`config.mk`:
```
export PLATFORM = asap7
export DESIGN_NAME = bin2bcd_seq
export DESIGN_NICKNAME = d
export VERILOG_FILES = /design/src/rtl/bin2bcd_seq.sv
export SDC_FILE = /design/constraint.sdc
export NUM_CORES = 1
export LEC_CHECK = 0
export ABC_AREA = 0
export BUFFER_PORTS_ARGS = -buffer_cell BUFx4_ASAP7_75t_R
export CORE_UTILIZATION = 31
export CORNER = WC
export CTS_CLUSTER_SIZE = 30
export DETAILED_ROUTE_END_ITERATION = 6
export PLACE_DENSITY = 0.5
export SYNTH_ARGS = -nofsm -noshare
export SYNTH_HDL_FRONTEND = slang
export SYNTH_SLANG_ARGS = --single-unit
```
`constraint.sdc`:
```
# times in ps, capacitances in fF
create_clock -name clk -period 490 [get_ports clk]
set_clock_uncertainty 10 [all_clocks]
set_input_delay 49 -clock clk [delete_from_list [all_inputs] [get_ports clk]]
set_output_delay 49 -clock clk [all_outputs]
set_load 1 [all_outputs]
```
`src/rtl/bin2bcd_seq.sv`:
```
`timescale 1ns/1ps
// -----------------------------------------------------------------------------
// bin2bcd_seq
//
// Serial double-dabble binary-to-BCD converter for the display path. One input
// bit is consumed per clock, so a WIDTH-bit word takes WIDTH shift cycles plus
// one DONE cycle. Signed inputs are converted as sign + magnitude. Results that
// do not fit in DIGITS decimal digits are flagged and reported modulo
// 10^DIGITS.
//
// Optional feature macro: BIN2BCD_SEQ_BLANK_EN
//   Defined   : blank[] carries a leading-zero blank mask (blank[0] never set,
//               whole mask cleared on overflow).
//   Undefined : blank[] is tied to all zeros and no blank logic is built.
//
// Parameters
//   WIDTH  : input word width, >= 2
//   DIGITS : number of BCD output digits, >= 1
//   SIGNED : 1 = bin is two's complement, 0 = bin is unsigned
//
// Ports
//   clk    in   rising-edge clock
//   rst_n  in   asynchronous active-low reset
//   start  in   conversion request, accepted in IDLE and in the DONE cycle
//   bin    in   input word, sampled only on the accepting edge
//   busy   out  conversion in progress (SHIFT or DONE)
//   done   out  one-cycle pulse, results valid from this cycle on
//   bcd    out  magnitude as BCD, digit 0 in bits [3:0]
//   neg    out  input was negative (always 0 when SIGNED = 0)
//   ovf    out  magnitude >= 10^DIGITS
//   blank  out  per-digit leading-zero blank mask
// -----------------------------------------------------------------------------
module bin2bcd_seq #(
    parameter int WIDTH  = 16,
    parameter int DIGITS = 5,
    parameter int SIGNED = 1
) (
    input  logic                clk,
    input  logic                rst_n,
    input  logic                start,
    input  logic [WIDTH-1:0]    bin,
    output logic                busy,
    output logic                done,
    output logic [DIGITS*4-1:0] bcd,
    output logic                neg,
    output logic                ovf,
    output logic [DIGITS-1:0]   blank
);

    localparam int BW = DIGITS * 4;
    localparam int CW = $clog2(WIDTH);

    localparam logic [1:0] S_IDLE  = 2'd0;
    localparam logic [1:0] S_SHIFT = 2'd1;
    localparam logic [1:0] S_DONE  = 2'd2;

    logic [1:0]       state;
    logic [WIDTH-1:0] sh;          // remaining binary bits, MSB shifts out first
    logic [BW-1:0]    acc;         // BCD accumulator
    logic [CW-1:0]    cnt;         // shift cycles left minus one
    logic             neg_pend;    // sign of the word being converted
    logic             ovf_sticky;  // a carry has left the top digit

    logic             accept;
    logic             bin_neg;
    logic [WIDTH-1:0] mag;
    logic [BW-1:0]    acc_adj;
    logic [BW-1:0]    acc_nxt;
    logic [WIDTH-1:0] sh_nxt;
    logic             ovf_nxt;
    logic             last_shift;

    // Both outputs decode the state register only, so they carry no
    // combinational path from the inputs. DONE always leaves after one cycle,
    // which keeps done a single-cycle pulse.
    assign busy = (state != S_IDLE);
    assign done = (state == S_DONE);

    assign accept     = start && ((state == S_IDLE) || (state == S_DONE));
    assign last_shift = (state == S_SHIFT) && (cnt == '0);

    // Unary minus wraps modulo 2^WIDTH, so the most negative input yields
    // the correct unsigned magnitude 2^(WIDTH-1).
    assign bin_neg = (SIGNED != 0) && bin[WIDTH-1];
    assign mag     = bin_neg ? -bin : bin;

    // One double-dabble step: correct each digit, then shift left by one.
    // The bit leaving the top digit is dropped from the accumulator, which
    // leaves the result modulo 10^DIGITS, and is folded into the sticky.
    always_comb begin
        // NOTE: every always_comb output gets a default before any conditional
        // update; a path that leaves a signal unassigned would infer a latch.
        acc_adj = acc;
        for (int i = 0; i < DIGITS; i++) begin
            if (acc[i*4 +: 4] >= 4'd5) begin
                acc_adj[i*4 +: 4] = acc[i*4 +: 4] + 4'd3;
            end
        end
        acc_nxt = {acc_adj[BW-2:0], sh[WIDTH-1]};
        sh_nxt  = {sh[WIDTH-2:0], 1'b0};
        ovf_nxt = ovf_sticky | acc_adj[BW-1];
    end

    // NOTE: sequential state is updated with non-blocking assignments only, so
    // every register samples the values from before the clock edge.
    always_ff @(posedge clk or negedge rst_n) begin
        if (!rst_n) begin
            state      <= S_IDLE;
            sh         <= '0;
            acc        <= '0;
            cnt        <= '0;
            neg_pend   <= 1'b0;
            ovf_sticky <= 1'b0;
            bcd        <= '0;
            neg        <= 1'b0;
            ovf        <= 1'b0;
        end else begin
            if (accept) begin
                sh         <= mag;
                neg_pend   <= bin_neg;
                acc        <= '0;
                ovf_sticky <= 1'b0;
                cnt        <= CW'(WIDTH - 1);
                state      <= S_SHIFT;
            end else begin
                case (state)
                    S_SHIFT: begin
                        sh         <= sh_nxt;
                        acc        <= acc_nxt;
                        ovf_sticky <= ovf_nxt;
                        cnt        <= cnt - CW'(1);
                        if (cnt == '0) begin
                            // Results are published on the edge into DONE so
                            // they are already visible while done is high.
                            state <= S_DONE;
                            bcd   <= acc_nxt;
                            neg   <= neg_pend;
                            ovf   <= ovf_nxt;
                        end
                    end
                    S_DONE:  state <= S_IDLE;
                    S_IDLE:  state <= S_IDLE;
                    default: state <= S_IDLE;
                endcase
            end
        end
    end

`ifdef BIN2BCD_SEQ_BLANK_EN
    // Reset mask shows a single "0": all digits blanked except digit 0.
    localparam logic [DIGITS-1:0] BLANK_RST = ~DIGITS'(1);

    logic [DIGITS-1:0] blank_nxt;

    // Scan from the top digit down; a digit is blanked while every digit at
    // or above it is zero.
    always_comb begin
        logic zero_above;
        zero_above = 1'b1;
        blank_nxt  = '0;
        for (int i = DIGITS - 1; i >= 0; i--) begin
            zero_above   = zero_above && (acc_nxt[i*4 +: 4] == 4'd0);
            blank_nxt[i] = zero_above;
        end
        blank_nxt[0] = 1'b0;
        if (ovf_nxt) begin
            blank_nxt = '0;
        end
    end

    always_ff @(posedge clk or negedge rst_n) begin
        if (!rst_n) begin
            blank <= BLANK_RST;
        end else if (last_shift) begin
            blank <= blank_nxt;
        end
    end
`else
    assign blank = '0;
`endif

endmodule

```
`asap7_excerpts/config.mk`:
```
# From asap7/config.mk (excerpt)
# A value set with ?= is a default, which the design's own settings replace.
export DONT_USE_CELLS          = *x1p*_ASAP7* *xp*_ASAP7*
export DONT_USE_CELLS          += SDF* ICG*
export MIN_ROUTING_LAYER       ?= M2
export MIN_CLK_ROUTING_LAYER   ?= M4
export MAX_ROUTING_LAYER       ?= M7
```
`asap7_excerpts/tech.lef`:
```
# From asap7/lef/asap7_tech_1x_201209.lef (excerpt)
LAYER M1
  TYPE ROUTING ;
  DIRECTION VERTICAL ;
  PITCH 0.036 ;
  WIDTH 0.018 ;
END M1
LAYER M2
  TYPE ROUTING ;
  DIRECTION HORIZONTAL ;
  WIDTH 0.018 ;
  PITCH 0.045 0.036 ;
END M2
LAYER M3
  TYPE ROUTING ;
  DIRECTION VERTICAL ;
  PITCH 0.036 ;
  WIDTH 0.018 ;
END M3
LAYER M4
  TYPE ROUTING ;
  DIRECTION HORIZONTAL ;
  PITCH 0.048 ;
  WIDTH 0.024 ;
END M4
LAYER M5
  TYPE ROUTING ;
  DIRECTION VERTICAL ;
  PITCH 0.048 ;
  WIDTH 0.024 ;
END M5
LAYER M6
  TYPE ROUTING ;
  DIRECTION HORIZONTAL ;
  PITCH 0.064 ;
  WIDTH 0.032 ;
END M6
LAYER M7
  TYPE ROUTING ;
  DIRECTION VERTICAL ;
  PITCH 0.064 ;
  WIDTH 0.032 ;
  TYPE ROUTING ;
  DIRECTION VERTICAL ;
END M7
# From asap7/lef/asap7sc7p5t_28_R_1x_220121a.lef (excerpt)
SITE asap7sc7p5t
  CLASS CORE ;
  SIZE 0.054 BY 0.270 ;
END asap7sc7p5t
```
`asap7_excerpts/setRC.tcl`:
```
# From asap7/setRC.tcl (excerpt)
# Resistance in kohm and capacitance in fF, per um of wire. Final timing uses extracted values instead.
set_layer_rc -layer M2 -resistance 4.62311E-02 -capacitance 1.84542E-01
set_layer_rc -layer M3 -resistance 3.63251E-02 -capacitance 1.53955E-01
set_layer_rc -layer M4 -resistance 2.03083E-02 -capacitance 1.89434E-01
set_layer_rc -layer M5 -resistance 1.93005E-02 -capacitance 1.71593E-01
set_layer_rc -layer M6 -resistance 1.18619E-02 -capacitance 1.76146E-01
set_layer_rc -layer M7 -resistance 1.25311E-02 -capacitance 1.47030E-01
set_wire_rc -signal -resistance 3.23151E-02 -capacitance 1.73323E-01
set_wire_rc -clock -resistance 5.13971E-02 -capacitance 1.44549E-01
```
`asap7_excerpts/cells.lib`:
```
/* Excerpt of the cell library that the flow read, with its values unchanged. It holds, for a
   selection of cell families, the type with the most total area after synthesis of the first run.
   Some cells of the worst setup path after synthesis of the first run are included. Some of that
   path's arcs have their delay table, in full. Where several tables fit an arc's edges, the slowest
   sets its delay; tables that set no delay on this path are left out. Units and nominal conditions,
   the same in each file, are given once. Other cells, attributes and tables are omitted. */
/* asap7/lib/NLDM/asap7sc7p5t_AO_RVT_SS_nldm_211120.lib.gz */
library (asap7sc7p5t_AO_RVT_SS_nldm_211120) {
  delay_model : table_lookup;
  capacitive_load_unit (1,ff);
  leakage_power_unit : "1pW";
  time_unit : "1ps";
  voltage_unit : "1V";
  input_threshold_pct_fall : 50;
  input_threshold_pct_rise : 50;
  nom_temperature : 100;
  nom_voltage : 0.63;
  output_threshold_pct_fall : 50;
  output_threshold_pct_rise : 50;
  slew_lower_threshold_pct_fall : 10;
  slew_lower_threshold_pct_rise : 10;
  slew_upper_threshold_pct_fall : 90;
  slew_upper_threshold_pct_rise : 90;
  operating_conditions (PVT_0P63V_100C) {
    process : 1;
    temperature : 100;
    voltage : 0.63;
  }
  lu_table_template (delay_template_7x7_x1) {
    variable_1 : input_net_transition;
    variable_2 : total_output_net_capacitance;
  }
  cell (AO21x1_ASAP7_75t_R) {
    area : 0.08748;
    leakage_power () {
      value : 1595.57;
    }
    pin (Y) {
      direction : output;
      function : "(A1 * A2) + (B)";
      timing () {
        related_pin : "B";
        timing_sense : positive_unate;
        timing_type : combinational;
        when : "(!A1 * A2)";
        cell_fall (delay_template_7x7_x1) {
          index_1 ("5, 10, 20, 40, 80, 160, 320");
          index_2 ("0.72, 1.44, 2.88, 5.76, 11.52, 23.04, 46.08");
          values ( \
            "31.2939, 35.9284, 43.8623, 58.3496, 86.4216, 142.189, 253.517", \
            "32.5565, 37.1781, 45.1118, 59.6041, 87.6796, 143.442, 254.774", \
            "34.9007, 39.5338, 47.4676, 61.9615, 90.0488, 145.816, 257.153", \
            "39.6074, 44.2429, 52.202, 66.7101, 94.7986, 150.574, 261.908", \
            "46.4002, 51.3717, 59.6695, 74.382, 102.516, 158.295, 269.628", \
            "56.1711, 61.4026, 69.9784, 84.9869, 113.421, 169.265, 280.581", \
            "69.7435, 75.4813, 84.6152, 100.108, 128.731, 184.926, 296.471" \
          );
        }
      }
    }
    pin (A1) {
      direction : input;
      capacitance : 0.514506;
    }
    pin (A2) {
      direction : input;
      capacitance : 0.528252;
    }
    pin (B) {
      direction : input;
      capacitance : 0.529141;
    }
  }
}
/* asap7/lib/NLDM/asap7sc7p5t_INVBUF_RVT_SS_nldm_220122.lib.gz */
library (asap7sc7p5t_INVBUF_RVT_SS_nldm_211120) {
  lu_table_template (delay_template_7x7_x1) {
    variable_1 : input_net_transition;
    variable_2 : total_output_net_capacitance;
  }
  cell (BUFx4f_ASAP7_75t_R) {
    area : 0.11664;
    pin (Y) {
      direction : output;
      function : "A";
      timing () {
        related_pin : "A";
        timing_sense : positive_unate;
        timing_type : combinational;
        cell_fall (delay_template_7x7_x1) {
          index_1 ("5, 10, 20, 40, 80, 160, 320");
          index_2 ("2.88, 5.76, 11.52, 23.04, 46.08, 92.16, 184.32");
          values ( \
            "26.1504, 30.6915, 38.5073, 52.9436, 81.122, 137.164, 249.021", \
            "27.8293, 32.3854, 40.1994, 54.6388, 82.803, 138.869, 250.723", \
            "31.4615, 36.0107, 43.8242, 58.2815, 86.4843, 142.525, 254.375", \
            "38.3985, 42.9951, 50.8029, 65.0973, 93.2747, 149.293, 261.172", \
            "48.8847, 53.7715, 61.8424, 76.4233, 104.356, 160.37, 272.261", \
            "62.7543, 67.9813, 76.5821, 91.3971, 119.476, 175.221, 286.27", \
            "80.4485, 86.4202, 95.6443, 110.902, 139.19, 195.069, 306.917" \
          );
        }
      }
    }
    pin (A) {
      direction : input;
      capacitance : 0.948612;
    }
  }
}
/* asap7/lib/NLDM/asap7sc7p5t_OA_RVT_SS_nldm_211120.lib.gz */
library (asap7sc7p5t_OA_RVT_SS_nldm_211120) {
  cell (OAI22x1_ASAP7_75t_R) {
    area : 0.1458;
    leakage_power () {
      value : 2409.13;
    }
    pin (Y) {
      direction : output;
      function : "(!A1 * !A2) + (!B1 * !B2)";
    }
    pin (A1) {
      direction : input;
      capacitance : 0.986373;
    }
    pin (A2) {
      direction : input;
      capacitance : 1.12479;
    }
    pin (B1) {
      direction : input;
      capacitance : 0.900174;
    }
    pin (B2) {
      direction : input;
      capacitance : 1.03847;
    }
  }
}
/* asap7/lib/NLDM/asap7sc7p5t_SEQ_RVT_SS_nldm_220123.lib */
library (asap7sc7p5t_SEQ_RVT_SS_nldm_220123) {
  cell (DFFASRHQNx1_ASAP7_75t_R) {
    area : 0.37908;
    leakage_power () {
      value : 4004.39;
    }
    pin (QN) {
      direction : output;
      function : "IQN";
    }
    pin (CLK) {
      direction : input;
      capacitance : 0.433982;
    }
    pin (D) {
      direction : input;
      capacitance : 0.527811;
    }
    pin (RESETN) {
      direction : input;
      capacitance : 0.704025;
    }
    pin (SETN) {
      direction : input;
      capacitance : 1.02641;
    }
    ff (IQN,IQNN) {
      clear : "!SETN";
      clocked_on : "CLK";
      next_state : "!D";
      preset : "!RESETN";
    }
  }
}
```
======== The excerpt's cells in the synthesized netlist of the first run ========
instances and area
  cell              count  area (um^2)
  DFFASRHQNx1       66     25.019
  OAI22x1           33     4.811
  AO21x1            30     2.624
  BUFx4f            1      0.117
  other types (29)  212    20.995
  total             342    53.567

======== Cell delays on the worst setup path before layout of the first run ========
Ideal clock, no wire load.
launch
  path kind ............................... reg-to-reg
  clock arrival at the launching flip-flop .. 0.0 ps
arc by arc
  cell         arc        edges         input slew (ps)  fanout  load (fF)  cell delay (ps)
  DFFASRHQNx1  CLK to QN  rise to fall  0.0              4       3.83       108.8
  AND2x4       A to Y     fall to fall  68.9             10      5.74       54.5
  AO21x1       B to Y     fall to fall  23.6             1       0.59       34.9
  BUFx3        A to Y     fall to fall  14.8             6       4.77       35.3
  BUFx3        A to Y     fall to fall  23.3             10      8.65       45.3
  BUFx4f       A to Y     fall to fall  35.7             10      11.23      48.9
  OAI22x1      A2 to Y    fall to rise  35.0             1       0.53       22.2
at the end point
  arrival ................................. 349.8 ps
  required time ........................... 439.5 ps
  slack ................................... 89.7 ps

==> results of run 1 <==
## power by group
group	total [mW]	internal [mW]	switching, mW
Clock	0.0922	0.0484	0.0438
Sequential	0.256	0.201	0.0552
Combinational	0.325	0.172	0.152
## through the flow
step / area (um^2) / setup WS (ps) / utilization [%] / total power [mW] / instances
after floorplan: 56.59 / 89.68 / - / 0.5222 / 411
after global placement: 62.56 / 80.18 / 36.94 / 0.5857 / 535
after detailed placement: 62.56 / 73.91 / 36.94 / 0.5879 / 535
after CTS: 64.55 / 68.07 / 38.11 / 0.6799 / 554
after global routing: 64.55 / 53.98 / 38.11 / 0.7041 / 554
final: 64.55 / 64.51 / 38.11 / 0.6734 / 554
## sequential cells by signal (all words and copies together) (netlist names)
register    cells
state           2
ovf             1
cnt             4
neg_pend        1
acc            20
ovf_sticky      1
neg             1
bcd            20
sh             16
## path summary, 6_finish.rpt
path	from	to
worst max-delay path	state[0]	acc[6]
worst min-delay path	bin[0]	sh[0]
worst max register to register	state[0]	acc[6]
worst min register to register	ovf	ovf
max in group asynchronous	rst_n	ovf_sticky
min in group asynchronous	rst_n	bcd[9]
## per-layer routing
metal | vias to the layer above | GRT usage [%] | routed length, um
M5 | 0 | 2.262 | 27
M1 | 1326 | - | -
M6 | 0 | 0 | 0
M2 | 1936 | 12.73 | 425
M4 | 27 | 1.742 | 57
M3 | 115 | 10.03 | 444
M7 | - | 0 | 0
## kinds of logic (layout without fill, tap and decap cells)
| group | Yosys count | after routing | synth area share (%) |
|---|---|---|---|
| buffers and inverters | 58 | 105 | 6.478 |
| flip-flops | 66 | 66 | 46.71 |
| AO/OA/AOI/OAI | 119 | 119 | 26.70 |
| other | 2 | 71 | 0.1633 |
| XOR/XNOR | 20 | 20 | 5.988 |
| AND/OR/NAND/NOR | 77 | 77 | 13.96 |
## cell type report
type | count | area (um^2)
Fill cell | 869 | 104.8
Sequential cell | 66 | 25.02
Multi-Input combinational cell | 216 | 25.00
Timing Repair Buffer | 53 | 5.249
Tie cell | 71 | 3.106
Tap cell | 96 | 2.799
Clock buffer | 15 | 1.691
Inverter | 36 | 1.604
Clock inverter | 1 | 0.07290
## worst max-delay path: stages, from the launching register on
cell and delay, ps:
DFFASRHQNx1_ASAP7_75t_R 116, INVx2_ASAP7_75t_R 48, AO21x2_ASAP7_75t_R 93, BUFx5_ASAP7_75t_R 83, OAI22x1_ASAP7_75t_R 29
## cells in the mapped netlist, types with 2 or more instances
| cell type | n | area (um^2) |
|---|---|---|
| AND4x1_ASAP7_75t_R | 3 | 0.3062 |
| OAI21x1_ASAP7_75t_R | 2 | 0.2333 |
| NOR2x1_ASAP7_75t_R | 4 | 0.3499 |
| OA211x2_ASAP7_75t_R | 4 | 0.4666 |
| AO31x2_ASAP7_75t_R | 2 | 0.4666 |
| OA21x2_ASAP7_75t_R | 27 | 2.756 |
| INVx1_ASAP7_75t_R | 35 | 1.531 |
| BUFx2_ASAP7_75t_R | 13 | 0.9477 |
| OR3x1_ASAP7_75t_R | 4 | 0.3499 |
| AO21x1_ASAP7_75t_R | 30 | 2.624 |
| DFFASRHQNx1_ASAP7_75t_R | 66 | 25.02 |
| OAI22x1_ASAP7_75t_R | 33 | 4.811 |
| AND2x2_ASAP7_75t_R | 16 | 1.400 |
| NAND3x1_ASAP7_75t_R | 6 | 0.9623 |
| OR2x2_ASAP7_75t_R | 2 | 0.1750 |
| BUFx3_ASAP7_75t_R | 6 | 0.5249 |
| NAND2x1_ASAP7_75t_R | 28 | 2.449 |
| AND3x1_ASAP7_75t_R | 3 | 0.2624 |
| OA31x2_ASAP7_75t_R | 4 | 0.8748 |
| BUFx6f_ASAP7_75t_R | 2 | 0.2916 |
| XNOR2x2_ASAP7_75t_R | 10 | 1.604 |
| XOR2x2_ASAP7_75t_R | 10 | 1.604 |
| OR4x1_ASAP7_75t_R | 7 | 0.7144 |
| AOI21x1_ASAP7_75t_R | 16 | 1.866 |
==> run_results.csv, run 1 <==
group,metric,value,unit
drt,drt_iter0_drcs,94,
global_routing,wire_length_of_the_first_global_routing_pass,1.598,mm
floorplanning,initial_utilization,31.63,%
yosys,ys.flop_type,"DFFASRHQNx1_ASAP7_75t_R",
timing,max_freq,2350,MHz
setup_path,arrival,468,ps
worst_hold_path,min_path_cells,2,
timing,drv_slew,0,
clock_network,clock-root-buffer,"BUFx4_ASAP7_75t_R",
worst_hold_path,hp-class,"in -> reg",
yosys,synth-seq-area-share,46.71,%
clock_network,cts.repair.resized,0,
floorplanning,overall_die_width,15.15,um
clock_network,max-clock-path-buffers,2,
setup_path,critical_path.endpoint_type,"flop",
clock_network,cts_hold_repair.buffers,3,
finish,layout.nets,472,
timing,timing_hold_violations_final,0,
drt,via_per_inst,6.144,
drt,wirelength,954,um
yosys,ys_seq_elements,66,
drt,detail-route-antenna-nets,0,
run,max-cap-violations,0,
global_routing,global_route.usage.total,5.433,%
clock_network,clkSinkCount,66,
drt,drc_errors,0,
floorplanning,fp.dieH,15.15,um
finish,mostFrequentLayoutCells,"66 x DFFASRHQNx1_ASAP7_75t_R, 66 x TIEHIx1_ASAP7_75t_R, 51 x BUFx4_ASAP7_75t_R",
drt,wire_per_inst,1.722,um
placed_design,weighted_congestion_reported_at_the_end_of_routability_driven_placement,0.5268,
finish,post_route_cells_drive_above_1_share,32.53,%
timing,final.min_clock_period,425.5,ps
setup_path,worst-r2r-cell-count,4,
clock_network,clk_pin_slew,33,ps
pwr,irDropWorstVdd,1.886,mV
setup_path,reg2reg_setup_slack,65,ps
status,run_status,"complete, no violations",
floorplanning,floorplan.die_area,229.4,um^2
yosys,synth_area_per_cell,0.1566,um^2
setup_path,timing.critical_path.fanout_max,17,
setup_path,worstPathRequired,533,ps
setup_path,worstSetupStartpointType,"flop",
global_routing,grt_pass1_vias,3252,
yosys,netlist_instances,342,
clock_network,number_of_buffers_inserted_during_clock_tree_synthesis,9,
finish,num_antenna_cells,0,
timing,final_min_period_over_clock_period,86.84,%
timing,rsz0062_at_grt,"no",
finish,area_delta_synth_final,20.50,%
pwr,power_density,10430,nW/um^2
global_routing,pin_count_of_the_biggest_net_entering_global_routing,67,
floorplanning,placementRows,48,
placed_design,place.port_buffers,42,
clock_network,clock_latency,91,ps
clock_network,tritoncts,"done",
timing,final.setup.tns,0,ps
placed_design,hpwlAfterDp,671.6,um
timing,slew_headroom,23.58,%
drt,detailedRoute.firstPassIterationCount,3,
setup_path,timing.setup.critical_path_class,"reg -> reg",
clock_network,cts_setup_buffers,0,
timing,tightest_slew,244.5,ps
pwr,leakage,585.4,nW
global_routing,overflow,0,
yosys,post_synth_num_cell_types,33,
yosys,synthesis.area,53.57,um^2
clock_network,h_tree_levels,3,
yosys,share_of_synthesized_flip_flops_with_an_asynchronous_set_or_reset,100.0,%
floorplanning,io_pins,48,
floorplanning,standard_cell_core_area,169.4,um^2
drt,total_number_of_vias,3404,
timing,hold_slack,11.53,ps
timing,final_setup_vio_count,0,
yosys,ys_warn_count,1,
Power figures use the tool's default switching activity.
==> run 2: changes to the inputs <==
--- a/config.mk
+++ b/config.mk
@@ -7,11 +7,11 @@
 export LEC_CHECK = 0
 export ABC_AREA = 0
 export BUFFER_PORTS_ARGS = -buffer_cell BUFx4_ASAP7_75t_R
-export CORE_UTILIZATION = 31
+export CORE_UTILIZATION = 41
 export CORNER = WC
 export CTS_CLUSTER_SIZE = 30
 export DETAILED_ROUTE_END_ITERATION = 6
-export PLACE_DENSITY = 0.5
+export PLACE_DENSITY = 0.61
 export SYNTH_ARGS = -nofsm -noshare
 export SYNTH_HDL_FRONTEND = slang
 export SYNTH_SLANG_ARGS = --single-unit
==> run 2 against run 1 <==
  * Sequential power hardly changed
  * Global-route usage is 0.96 points higher
  * Sequential share of layout area is 0.41 points higher
  * Largest power group unchanged
  * Non-clock buffer count stayed put
==> run_results.csv, run 2 (synthesis gave the netlist of run 1 again) <==
group,metric,value,unit
pwr,power_density,10310,nW/um^2
placed_design,weighted_congestion_reported_at_the_end_of_routability_driven_placement,0.5001,
placed_design,place.port_buffers,42,
setup_path,worstPathRequired,534,ps
pwr,irDropWorstVdd,2.437,mV
placed_design,pre_cts_ws,72.97,ps
finish,mostFrequentLayoutCells,"66 x DFFASRHQNx1_ASAP7_75t_R, 66 x TIEHIx1_ASAP7_75t_R, 51 x BUFx4_ASAP7_75t_R",
finish,post_route_cells_drive_above_1_share,32.24,%
clock_network,max-clock-path-buffers,2,
finish,num_antenna_cells,0,
floorplanning,floorplan.die_area,180.4,um^2
clock_network,tritoncts,"done",
global_routing,grt_pass1_vias,3208,
pwr,total_power,658.7,uW
floorplanning,overall_die_width,13.43,um
drt,detail-route-antenna-nets,0,
global_routing,overflow,0,
clock_network,clkSinkCount,66,
timing,final.setup.tns,0,ps
setup_path,timing.critical_path.fanout_max,22,
drt,wl_m2,358,um
timing,final_min_period_over_clock_period,86.25,%
timing,timing_hold_violations_final,0,
floorplanning,io_pins,48,
clock_network,cts_hold_repair.buffers,2,
clock_network,clock-root-buffer,"BUFx4_ASAP7_75t_R",
drt,wirelength,881,um
drt,drt_iter0_drcs,48,
global_routing,pin_count_of_the_biggest_net_entering_global_routing,67,
timing,slew_headroom,24.33,%
finish,area_delta_synth_final,19.24,%
clock_network,cts.repair.resized,0,
timing,drv_slew,0,
placed_design,hpwlAfterDp,625.4,um
drt,total_number_of_vias,3448,
timing,hold_slack,11.93,ps
timing,tightest_slew,242.1,ps
clock_network,clock_latency,89,ps
floorplanning,standard_cell_core_area,129.2,um^2
drt,drc_errors,0,
finish,fill_cells,699,
finish,post-route-util,49.44,%
drt,detailroute.wirelength.m3,426,um
finish,layout.nets,472,
drt,via_per_inst,6.385,
status,run_status,"complete, no violations",
clock_network,h_tree_levels,3,
setup_path,timing.setup.critical_path_class,"reg -> reg",
global_routing,wire_length_of_the_first_global_routing_pass,1.491,mm
finish,top_regs,"acc x20, bcd x20, sh x16",
floorplanning,placementRows,42,
run,max-cap-violations,0,
drt,detailedRoute.firstPassIterationCount,3,
setup_path,arrival,467,ps
drt,topRoutingLayerUsed,"M5",
timing,final_setup_vio_count,0,
pwr,leakage,580.7,nW
drt,wire_per_inst,1.631,um
setup_path,critical_path.endpoint_type,"flop",
floorplanning,initial_utilization,41.46,%
clock_network,number_of_buffers_inserted_during_clock_tree_synthesis,9,
timing,final.min_clock_period,422.6,ps
timing,max_freq,2366,MHz
global_routing,global_route.usage.total,6.390,%
floorplanning,fp.dieH,13.43,um
clock_network,clk_pin_slew,30,ps
worst_hold_path,hp-class,"in -> reg",
clock_network,cts_setup_buffers,0,
timing,rsz0062_at_grt,"no",
timing,worst_slack,67.39,ps
setup_path,worstSetupStartpointType,"flop",
drt,routed-wl-m4,68,um
-- run 2: cell types whose count changed in the layout (fill, tap and decap cells not counted) --
cell | previous run | this run
BUFx8_ASAP7_75t_R | 2 | 1
INVx3_ASAP7_75t_R | 1 | 0
BUFx5_ASAP7_75t_R | 2 | 0
BUFx2_ASAP7_75t_R | 11 | 12
BUFx10_ASAP7_75t_R | 1 | 0
BUFx6f_ASAP7_75t_R | 1 | 3
-- run 2: cell type report --
type	count	area (um^2)	share of cell area, %
flip-flops and latches	66	25.02	39.17
multi-input cells	216	25.00	39.15
repair buffers	53	5.307	8.309
tie cells	71	3.106	4.862
well taps	84	2.449	3.835
inverters	36	1.604	2.511
clock buffers	14	1.385	2.168
-- run 2: metal layers --
layer | GRT usage, % | vias up
M7 | 0 | -
M6 | 0 | 0
M5 | 2.831 | 0
M4 | 1.997 | 25
M3 | 12.10 | 128
M2 | 14.60 | 1971
M1 | - | 1324
-- run 2: report_power, final --
group	leakage, nW	switching, mW	internal (mW)	total, mW
combinational	404	0.152	0.173	0.326
sequential	155	0.0550	0.201	0.256
clock	21.9	0.0395	0.0373	0.0768
total	581	0.247	0.411	0.659
-- run 2: critical path, stage by stage, from the launching register on --
cell,delay (ps)
DFFASRHQNx1_ASAP7_75t_R,117
INVx2_ASAP7_75t_R,48
AO21x2_ASAP7_75t_R,110
BUFx6f_ASAP7_75t_R,69
OAI22x1_ASAP7_75t_R,25
-- run 2: metrics by stage --
stage	std cells	cell area (um^2)
after CTS	539	63.80
after detailed placement	523	62.27
after global placement	523	62.27
after global routing	540	63.88
final	540	63.88
after floorplan	411	56.59
-- run 2: path summary, 6_finish.rpt --
check | slack [ps] | from | cells after the start | endpoint
worst min-delay path | 12 | bin[15] | 2 | neg_pend
max in group asynchronous | 386 | rst_n | 2 | acc[16]
min in group asynchronous | 16 | rst_n | 2 | bcd[9]
worst min register to register | 74 | bcd[19] | 1 | bcd[19]
worst max-delay path | 67 | state[0] | 4 | acc[6]
worst max register to register | 67 | state[0] | 4 | acc[6]
==> run 3: changes to the inputs <==
--- a/config.mk
+++ b/config.mk
@@ -11,6 +11,7 @@
 export CORNER = WC
 export CTS_CLUSTER_SIZE = 30
 export DETAILED_ROUTE_END_ITERATION = 6
+export HOLD_SLACK_MARGIN = 12.0
 export PLACE_DENSITY = 0.61
 export SYNTH_ARGS = -nofsm -noshare
 export SYNTH_HDL_FRONTEND = slang
==> run 3 against run 2 <==
  * Via count increased by 0.23%
  * Cell count grew 0.37%
  * First-iteration DRC count is 15% higher
  * Worst setup slack got worse by 0.14 ps
  * Final area up 0.23%
  * Fmax about the same
  * Clock-buffer cell count unchanged
  * Critical path type unchanged
==> run_results.csv, run 3 (synthesis gave the netlist of run 1 again) <==
group,metric,value,unit
status,run_status,"complete, no violations",
timing,final_setup_vio_count,0,
floorplanning,overall_die_width,13.43,um
timing,worst_slack,67.24,ps
floorplanning,floorplan.die_area,180.4,um^2
clock_network,clk_pin_slew,30,ps
global_routing,pin_count_of_the_biggest_net_entering_global_routing,67,
floorplanning,initial_utilization,41.46,%
setup_path,timing.critical_path.fanout_max,22,
clock_network,clkSinkCount,66,
pwr,leakage,582.6,nW
clock_network,cts_setup_buffers,0,
drt,detailedRoute.firstPassIterationCount,3,
placed_design,postPlaceCellArea,62.27,um^2
placed_design,pre_cts_ws,72.97,ps
timing,drv_slew,0,
finish,multi_input_comb_area,25.00,um^2
placed_design,weighted_congestion_reported_at_the_end_of_routability_driven_placement,0.5001,
drt,total_number_of_vias,3456,
setup_path,arrival,467,ps
timing,final_min_period_over_clock_period,86.28,%
clock_network,h_tree_levels,3,
timing,rsz0062_at_grt,"no",
timing,hold_slack,16.17,ps
clock_network,number_of_buffers_inserted_during_clock_tree_synthesis,9,
finish,mostFrequentLayoutCells,"66 x DFFASRHQNx1_ASAP7_75t_R, 66 x TIEHIx1_ASAP7_75t_R, 51 x BUFx4_ASAP7_75t_R",
clock_network,cts_hold_repair.buffers,5,
drt,drc_errors,0,
placed_design,place.port_buffers,42,
setup_path,worstSetupStartpointType,"flop",
floorplanning,standard_cell_core_area,129.2,um^2
setup_path,timing.setup.critical_path_class,"reg -> reg",
clock_network,cts.repair.resized,0,
floorplanning,fp.dieH,13.43,um
pwr,power_density,10290,nW/um^2
timing,slew_headroom,24.43,%
timing,final.min_clock_period,422.8,ps
timing,max_freq,2365,MHz
finish,final_design_area_no_fill,64.02,um^2
finish,area_delta_synth_final,19.52,%
clock_network,clock-root-buffer,"BUFx4_ASAP7_75t_R",
drt,wirelength,882,um
finish,layout.nets,474,
global_routing,global_route.usage.total,6.406,%
drt,via_per_inst,6.376,
pwr,irDropWorstVdd,2.438,mV
placed_design,hpwlAfterDp,625.4,um
clock_network,clock_latency,89,ps
finish,top_regs,"acc x20, bcd x20, sh x16",
finish,seqCellArea,25.02,um^2
drt,drt_iter0_drcs,55,
finish,num_antenna_cells,0,
global_routing,grt_util_m2,14.58,%
clock_network,tritoncts,"done",
run,max-cap-violations,0,
global_routing,groute.layer.m3.usage,12.17,%
timing,final.setup.tns,0,ps
clock_network,max-clock-path-buffers,2,
drt,wire_per_inst,1.627,um
worst_hold_path,hp-class,"in -> async",
global_routing,gr-max-usage-layer,"M2",
global_routing,globalRoutem4Util,2.019,%
drt,detail-route-antenna-nets,0,
setup_path,worstPathRequired,534,ps
global_routing,wire_length_of_the_first_global_routing_pass,1.496,mm
finish,post_route_cells_drive_above_1_share,32.53,%
global_routing,grt_pass1_vias,3225,
floorplanning,placementRows,42,
timing,tightest_slew,241.8,ps
setup_path,critical_path.endpoint_type,"flop",
global_routing,overflow,0,
timing,timing_hold_violations_final,0,
floorplanning,io_pins,48,
finish,fill_cells,695,
run 3: cell count changes in the layout (fill, tap and decap cells not counted), sizes merged:
cell and change:
BUF +2
run 3: cell type report:
type                    instances  share of cell area, %
clock buffers                  14                  2.164
inverters                      36                  2.505
multi-input cells             216                  39.06
flip-flops and latches         66                  39.08
well taps                      84                  3.826
tie cells                      71                  4.851
repair buffers                 55                  8.517
run 3: final timing paths:
| path | start | to | slack (ps) | depth (start not counted) |
|---|---|---|---|---|
| setup / recovery | state[0] | acc[6] | 67 | 4 |
| hold / removal | rst_n | bcd[9] | 16 | 2 |
| setup reg to reg | state[0] | acc[6] | 67 | 4 |
| hold reg to reg | bcd[19] | bcd[19] | 74 | 1 |
| max in group asynchronous | rst_n | acc[16] | 386 | 2 |
| min in group clk | bin[10] | sh[10] | 18 | 4 |
run 3: routing by layer:
metal  vias up  wire, um  part of all wire (%)
M7           -         0                     0
M6           0         0                     0
M5           0        27                   3.1
M4          25        69                   7.8
M3         134       428                    49
M2        1969       356                    40
M1        1328         -                     -
run 3: worst max-delay path: stages (launching register included):
cell                     delay, ps
DFFASRHQNx1_ASAP7_75t_R        117
INVx2_ASAP7_75t_R               48
AO21x2_ASAP7_75t_R             110
BUFx6f_ASAP7_75t_R              69
OAI22x1_ASAP7_75t_R             25
run 3: power by group:
part	leakage, nW	switching (mW)	internal (mW)
sequential	155	0.0550	0.201
combinational	406	0.153	0.173
clock	21.9	0.0394	0.0373
run 3: metrics by stage:
step / power [mW] / std cells / utilization [%]
final: 0.6589 / 542 / 49.55
after global routing: 0.6874 / 542 / 49.55
after CTS: 0.6639 / 542 / 49.55
after detailed placement: 0.5865 / 523 / 48.19
after global placement: 0.5838 / 523 / 48.19
after floorplan: 0.5222 / 411 / -
